File: src/rtl/instr_encoder.sv
// Packs opcode/Rx/Ry/imm tuples into 16-bit instruction words, buffers them in a
// small FIFO and streams them to consecutive instruction-memory addresses.
module instr_encoder #(
  parameter int ADDR_W     = 8,
  parameter int FIFO_DEPTH = 4
) (
  input  logic              clk,
  input  logic              reset_n,
  input  logic              start,
  input  logic [ADDR_W-1:0] base_addr,
  input  logic              flush,
  input  logic              in_valid,
  output logic              in_ready,
  input  logic [4:0]        in_opcode,
  input  logic [2:0]        in_rx,
  input  logic [2:0]        in_ry,
  input  logic [10:0]       in_imm,
  output logic              mem_wr,
  input  logic              mem_ready,
  output logic [ADDR_W-1:0] mem_addr,
  output logic [15:0]       mem_wdata,
  output logic              err,
  output logic [7:0]        err_cnt,
  output logic [ADDR_W-1:0] words_written,
  output logic              done,
  output logic              busy,
  output logic [1:0]        state_dbg
);

  // Both ports use valid/ready: a transfer happens on a rising edge where valid and
  // ready are both high; the sender holds its payload stable until that edge.
  localparam int PTR_W = $clog2(FIFO_DEPTH);
  localparam logic [PTR_W:0] DEPTH_CNT = (PTR_W+1)'(FIFO_DEPTH);

  typedef enum logic [1:0] {
    S_IDLE   = 2'd0,
    S_ACTIVE = 2'd1,
    S_FLUSH  = 2'd2
  } state_t;

  state_t state_q, state_d;
  logic   done_d;

  logic [15:0]      fifo_mem [FIFO_DEPTH];
  logic [PTR_W-1:0] wr_ptr, rd_ptr;
  logic [PTR_W:0]   count;
  logic             fifo_empty, fifo_full;
  logic             tuple_ok, accept, enq, pop, start_load;

  function automatic logic op_legal(input logic [4:0] op);
    logic ok;
    ok = 1'b0;
    case (op)
      5'b00000, 5'b00001, 5'b00010, 5'b00011, 5'b00100, 5'b00101,
      5'b10000, 5'b10001, 5'b10010, 5'b10011, 5'b10110,
      5'b01000, 5'b01001, 5'b01010, 5'b01100,
      5'b11000, 5'b11001, 5'b11010, 5'b11100: ok = 1'b1;
      default: ok = 1'b0;
    endcase
    return ok;
  endfunction

  function automatic logic [15:0] encode(input logic [4:0] op, input logic [2:0] rx,
                                         input logic [2:0] ry, input logic [10:0] imm);
    logic [15:0] w;
    w = '0;
    case (op[4:3])
      2'b00:   w = {5'b0, ry, rx, op};
      2'b10:   w = {imm[7:0], rx, op};
      2'b01:   w = {8'b0, rx, op};
      default: w = {imm, op};
    endcase
    return w;
  endfunction

  // Opcode class 10 only carries an 8-bit immediate, so it must sign-extend cleanly.
  assign tuple_ok   = op_legal(in_opcode) &&
                      ((in_opcode[4:3] != 2'b10) || (in_imm[10:8] == {3{in_imm[7]}}));
  assign fifo_empty = (count == '0);
  assign fifo_full  = (count == DEPTH_CNT);
  assign in_ready   = (state_q == S_ACTIVE) && !fifo_full;
  assign accept     = in_valid && in_ready;
  assign enq        = accept && tuple_ok;
  assign mem_wr     = !fifo_empty;
  assign pop        = mem_wr && mem_ready;
  assign mem_wdata  = fifo_empty ? 16'h0000 : fifo_mem[rd_ptr];
  assign start_load = (state_q == S_IDLE) && start;
  assign busy       = (state_q != S_IDLE);
  assign state_dbg  = state_q;

  always_comb begin
    state_d = state_q;
    done_d  = 1'b0;
    case (state_q)
      S_IDLE:   if (start) state_d = S_ACTIVE;
      S_ACTIVE: if (flush) state_d = S_FLUSH;
      S_FLUSH: begin
        if (fifo_empty && !mem_wr) begin
          state_d = S_IDLE;
          done_d  = 1'b1;
        end
      end
      default:  state_d = S_IDLE;
    endcase
  end

  always_ff @(posedge clk) begin
    if (!reset_n) begin
      state_q       <= S_IDLE;
      wr_ptr        <= '0;
      rd_ptr        <= '0;
      count         <= '0;
      mem_addr      <= '0;
      words_written <= '0;
      err           <= 1'b0;
      err_cnt       <= '0;
      done          <= 1'b0;
    end else begin
      state_q <= state_d;
      done    <= done_d;
      err     <= accept && !tuple_ok;
      if (enq) wr_ptr <= wr_ptr + 1'b1;
      if (pop) rd_ptr <= rd_ptr + 1'b1;
      case ({enq, pop})
        2'b10:   count <= count + 1'b1;
        2'b01:   count <= count - 1'b1;
        default: count <= count;
      endcase
      if (start_load) begin
        mem_addr      <= base_addr;
        words_written <= '0;
        err_cnt       <= '0;
      end else begin
        if (pop) begin
          mem_addr      <= mem_addr + 1'b1;
          words_written <= words_written + 1'b1;
        end
        if (accept && !tuple_ok && (err_cnt != 8'hFF)) err_cnt <= err_cnt + 1'b1;
      end
    end
  end

  always_ff @(posedge clk) begin
    if (enq) fifo_mem[wr_ptr] <= encode(in_opcode, in_rx, in_ry, in_imm);
  end

endmodule

File: config.mk
export PLATFORM = asap7
export DESIGN_NAME = instr_encoder
export DESIGN_NICKNAME = d
export VERILOG_FILES = /design/src/rtl/instr_encoder.sv
export SDC_FILE = /design/constraint.sdc
export NUM_CORES = 1
export LEC_CHECK = 0
export BUFFER_PORTS_ARGS = -buffer_cell BUFx2_ASAP7_75t_R
export CAP_MARGIN = 20
export CORE_MARGIN = 1.2
export CORE_UTILIZATION = 62
export CORNER = WC
export CTS_CLUSTER_SIZE = 40
export DETAILED_ROUTE_END_ITERATION = 16
export PLACE_DENSITY = 0.95
export REMOVE_ABC_BUFFERS = 1
export SYNTH_ARGS = -nofsm -noshare
export SYNTH_HDL_FRONTEND = slang
export SYNTH_SLANG_ARGS = --single-unit
File: constraint.sdc
# times in ps, capacitances in fF
create_clock -name clk -period 810 [get_ports clk]
set_input_delay 0 -clock clk [delete_from_list [all_inputs] [get_ports clk]]
set_output_delay 0 -clock clk [all_outputs]
set_load 1 [all_outputs]
==> metrics.txt <==
# TYPE chip_impl_metric gauge
chip_impl_metric{name="cts-root-to-sink-buffers",unit=""} 2
chip_impl_metric{name="fillCellCount",unit=""} 489
chip_impl_metric{name="synth.lib_cells_used.distinct",unit=""} 33
chip_impl_metric{name="syn_area_per_cell",unit="sq um"} 0.1252
chip_impl_metric{name="final_antenna_net_count",unit=""} 0
chip_impl_metric{name="place_area",unit="sq um"} 79.90
chip_impl_info{name="rsz0062_at_grt",value="no"} 1
chip_impl_metric{name="port_buffers",unit=""} 82
chip_impl_metric{name="synthCells",unit=""} 598
chip_impl_info{name="synth_ff_type",value="DFFHQNx1_ASAP7_75t_R"} 1
chip_impl_metric{name="worstSkewPairLatency",unit="ps"} 102
chip_impl_metric{name="antenna_cells",unit=""} 0
chip_impl_metric{name="dr_iter_0_viols",unit=""} 125
chip_impl_metric{name="r2r_slack",unit="ps"} 226
chip_impl_metric{name="multi_input_comb_area",unit="sq um"} 38.37
chip_impl_metric{name="period_needed",unit="ps"} 584.0
chip_impl_metric{name="dp_hpwl",unit="um"} 980.9
chip_impl_metric{name="num_io_pins",unit=""} 83
chip_impl_metric{name="postLayoutCellArea",unit="sq um"} 87.92
chip_impl_metric{name="worst_hold_path.num_cells",unit=""} 5
chip_impl_info{name="yosys.cell_count.top_type",value="NAND2x1_ASAP7_75t_R"} 1
chip_impl_metric{name="sequential_area",unit="sq um"} 29.48
chip_impl_metric{name="yosys_warnings",unit=""} 1
chip_impl_metric{name="grt_overflow",unit=""} 0
chip_impl_info{name="top_cell_types_by_occurrence_after_synthesis",value="106 x NAND2x1_ASAP7_75t_R, 101 x DFFHQNx1_ASAP7_75t_R, 86 x OA21x2_ASAP7_75t_R"} 1
chip_impl_metric{name="via_count_of_the_first_global_routing_pass",unit=""} 5285
chip_impl_metric{name="final_hold_viol_count",unit=""} 0
chip_impl_metric{name="dpl.cell_count",unit=""} 727
chip_impl_metric{name="finalWorstSetupSlack",unit="ps"} 226.0
chip_impl_metric{name="synth_sequential_area_ratio",unit=""} 0.3934
chip_impl_metric{name="synth-seq-cells",unit=""} 101
chip_impl_info{name="hold_path_class",value="input port to flip-flop"} 1
chip_impl_metric{name="drt_wl_total",unit="um"} 1557
chip_impl_metric{name="drc",unit=""} 0
chip_impl_metric{name="design.core.area",unit="sq um"} 117.8
chip_impl_metric{name="gp_routability_congestion",unit=""} 0.5825
chip_impl_metric{name="drv_cap",unit=""} 0
chip_impl_metric{name="detail_route.wl_per_cell",unit="um"} 1.932
chip_impl_metric{name="grt_first_pass_wirelength",unit="um"} 2460
chip_impl_metric{name="worst-r2r-cell-count",unit=""} 8
chip_impl_metric{name="cts.repair_timing.setup_buffer_count",unit=""} 0
chip_impl_metric{name="final-setup-viol-count",unit=""} 0
chip_impl_metric{name="total_power",unit="uW"} 328.0
chip_impl_metric{name="die_w",unit="um"} 13.39
chip_impl_info{name="setup.worst_path.class",value="flip-flop to flip-flop"} 1
chip_impl_metric{name="final_layout_size_suffix_gt1_frac",unit=""} 0.4793
chip_impl_metric{name="initial_core_utilization",unit=""} 0.6355
chip_impl_metric{name="tritoncts.num_buffers",unit=""} 9
chip_impl_metric{name="fp-row-count",unit=""} 40
chip_impl_metric{name="critPathArrivalTime",unit="ps"} 668
chip_impl_metric{name="power.static_leakage",unit="uW"} 1.165
chip_impl_metric{name="path_clk_slew",unit="ps"} 49
chip_impl_metric{name="finalNetCount",unit=""} 757
chip_impl_metric{name="yosysTopAreaCellShare",unit=""} 0.3934
chip_impl_metric{name="groute.usage.overall",unit=""} 0.1039
chip_impl_metric{name="floorplan.die_area",unit="sq um"} 179.2
chip_impl_metric{name="peakVddDrop",unit="uV"} 3661
chip_impl_metric{name="layoutNonFillerInstCount",unit=""} 806
chip_impl_metric{name="via_per_inst",unit=""} 7.043
chip_impl_metric{name="grt_start_max_net_pins",unit=""} 46
chip_impl_metric{name="required",unit="ps"} 894
chip_impl_metric{name="route.vias.total",unit=""} 5677
chip_impl_metric{name="htree_levels",unit=""} 3
chip_impl_info{name="cts_tree",value="done"} 1
chip_impl_info{name="outcome",value="complete, no violations"} 1
chip_impl_metric{name="post_synth_instance_area",unit="sq um"} 74.87
chip_impl_info{name="yosysTopAreaCell",value="DFFHQNx1_ASAP7_75t_R"} 1
chip_impl_metric{name="period_share",unit=""} 0.7210
chip_impl_metric{name="synthToLayoutAreaGrowth",unit="%"} 17.43
chip_impl_metric{name="preCtsSetupSlack",unit="ps"} 230.4
chip_impl_metric{name="firstDrtPassIters",unit=""} 4
chip_impl_metric{name="power_density_normalized_to_cell_area",unit="mW/mm^2"} 3731
chip_impl_info{name="post_synth_main_area_contributors",value="DFFHQNx1_ASAP7_75t_R 39%, NAND2x1_ASAP7_75t_R 12%, OA21x2_ASAP7_75t_R 12%"} 1
chip_impl_metric{name="max_slew_margin",unit=""} 0.3017
chip_impl_metric{name="critical_path_peak_fanout",unit=""} 17
chip_impl_metric{name="max_slew.worst_pin.slew",unit="ps"} 223.5
chip_impl_metric{name="final_max_slew_viol_count",unit=""} 0
chip_impl_metric{name="achievable-frequency",unit="MHz"} 1712
chip_impl_info{name="worstSetupEndpointType",value="flip-flop"} 1
chip_impl_info{name="cts_root_buf",value="BUFx4_ASAP7_75t_R"} 1
chip_impl_metric{name="finalSetupTns",unit="ps"} 0
chip_impl_metric{name="fin_worst_skew",unit="ps"} 8.539
chip_impl_info{name="crit_path_start_kind",value="flip-flop"} 1
chip_impl_metric{name="synthArstFlopShare",unit=""} 0
chip_impl_metric{name="clock_sink_count",unit=""} 101
chip_impl_metric{name="chip_height",unit="um"} 13.39
[timing repair]
action,in CTS,in global routing
hold buffers,56,7
gates resized for setup,0,0
hold endpoints to repair,83,10
[flip-flops by register name (all words and copies together), names as in the netlist, named ones only]
| signal | cells |
|---|---|
| err | 1 |
| fifo_mem | 64 |
| state_dbg | 2 |
| done | 1 |
| mem_addr | 8 |
| rd_ptr | 2 |
| count | 3 |
| wr_ptr | 2 |
| words_written | 8 |
| err_cnt | 8 |
[area by class of cell]
class,count,share of cell area
clock inverters,3,0.008624
flip-flops and latches,101,0.3353
repair buffers,151,0.1262
multi-input cells,386,0.4365
well taps,80,0.02653
clock buffers,13,0.03035
inverters,72,0.03648
[per-layer routing]
metal / track usage / wire length (um) / up-vias
M1: - / - / 2215
M2: 0.2254 / 539 / 2979
M3: 0.2122 / 785 / 405
M4: 0.03092 / 154 / 78
M5: 0.03728 / 78 / 0
M6: 0 / 0 / 0
M7: 0 / 0 / -
[report_power, final]
| group | switching, uW | internal, uW | leakage, uW |
|---|---|---|---|
| clock | 43.2 | 56.7 | 0.0604 |
| sequential | 11.5 | 137 | 0.306 |
| combinational | 29.7 | 49.2 | 0.798 |
[stage by stage]
stage                     hold WS, ps    util
final                           1.914  0.7463
after global routing           0.6637  0.7463
after CTS                      0.6155  0.7420
after detailed placement        48.23  0.6782
after global placement          47.69  0.6782
after floorplan                 2.857       -
[path summary, 6_finish.rpt]
check                                       to       start
worst max-delay path            fifo_mem[3][0]    count[1]
worst min-delay path                  count[2]   mem_ready
worst max register to register  fifo_mem[3][0]    count[1]
worst min register to register      err_cnt[5]  err_cnt[5]
[critical path, stage by stage (launching register included)]
cell and delay (ps):
DFFHQNx1_ASAP7_75t_R 115, NAND2x1_ASAP7_75t_R 34, OA211x2_ASAP7_75t_R 56, NAND2x2_ASAP7_75t_R 27, OR5x1_ASAP7_75t_R 156, BUFx5_ASAP7_75t_R 94
NAND2x1_ASAP7_75t_R 24, OA21x2_ASAP7_75t_R 34, BUFx2_ASAP7_75t_R 25
[logic make-up after synthesis]
| kind of cell | count (synthesis) | share of synthesized area |
|---|---|---|
| flip-flops | 101 | 0.3934 |
| AND/OR/NAND/NOR | 205 | 0.2456 |
| buffers and inverters | 111 | 0.09406 |
| XOR/XNOR | 11 | 0.02395 |
| AO/OA/AOI/OAI | 170 | 0.2430 |
[cells in the final DEF (no fill, tap or decap), types with 2 or more instances in the layout]
cell / netlist / routed
NAND2x1_ASAP7_75t_R: 106 / 106
NOR2x1_ASAP7_75t_R: 11 / 11
DFFHQNx1_ASAP7_75t_R: 101 / 100
XNOR2x1_ASAP7_75t_R: 2 / 2
BUFx3_ASAP7_75t_R: 9 / 3
OA21x2_ASAP7_75t_R: 86 / 86
CKINVDCx5p33_ASAP7_75t_R: 0 / 2
AO22x1_ASAP7_75t_R: 3 / 3
AOI21x1_ASAP7_75t_R: 3 / 3
OR3x1_ASAP7_75t_R: 10 / 10
OR5x1_ASAP7_75t_R: 7 / 7
BUFx4_ASAP7_75t_R: 0 / 9
AO21x1_ASAP7_75t_R: 24 / 24
INVx1_ASAP7_75t_R: 69 / 69
AND2x2_ASAP7_75t_R: 31 / 31
BUFx2_ASAP7_75t_R: 17 / 147
XNOR2x2_ASAP7_75t_R: 8 / 8
OR2x2_ASAP7_75t_R: 7 / 7
BUFx24_ASAP7_75t_R: 0 / 4
AND4x1_ASAP7_75t_R: 3 / 3
OR4x1_ASAP7_75t_R: 4 / 4
AND3x1_ASAP7_75t_R: 23 / 23
INVx2_ASAP7_75t_R: 2 / 2
OA211x2_ASAP7_75t_R: 39 / 39
OAI21x1_ASAP7_75t_R: 11 / 11
(Power assumes the default switching activity.)
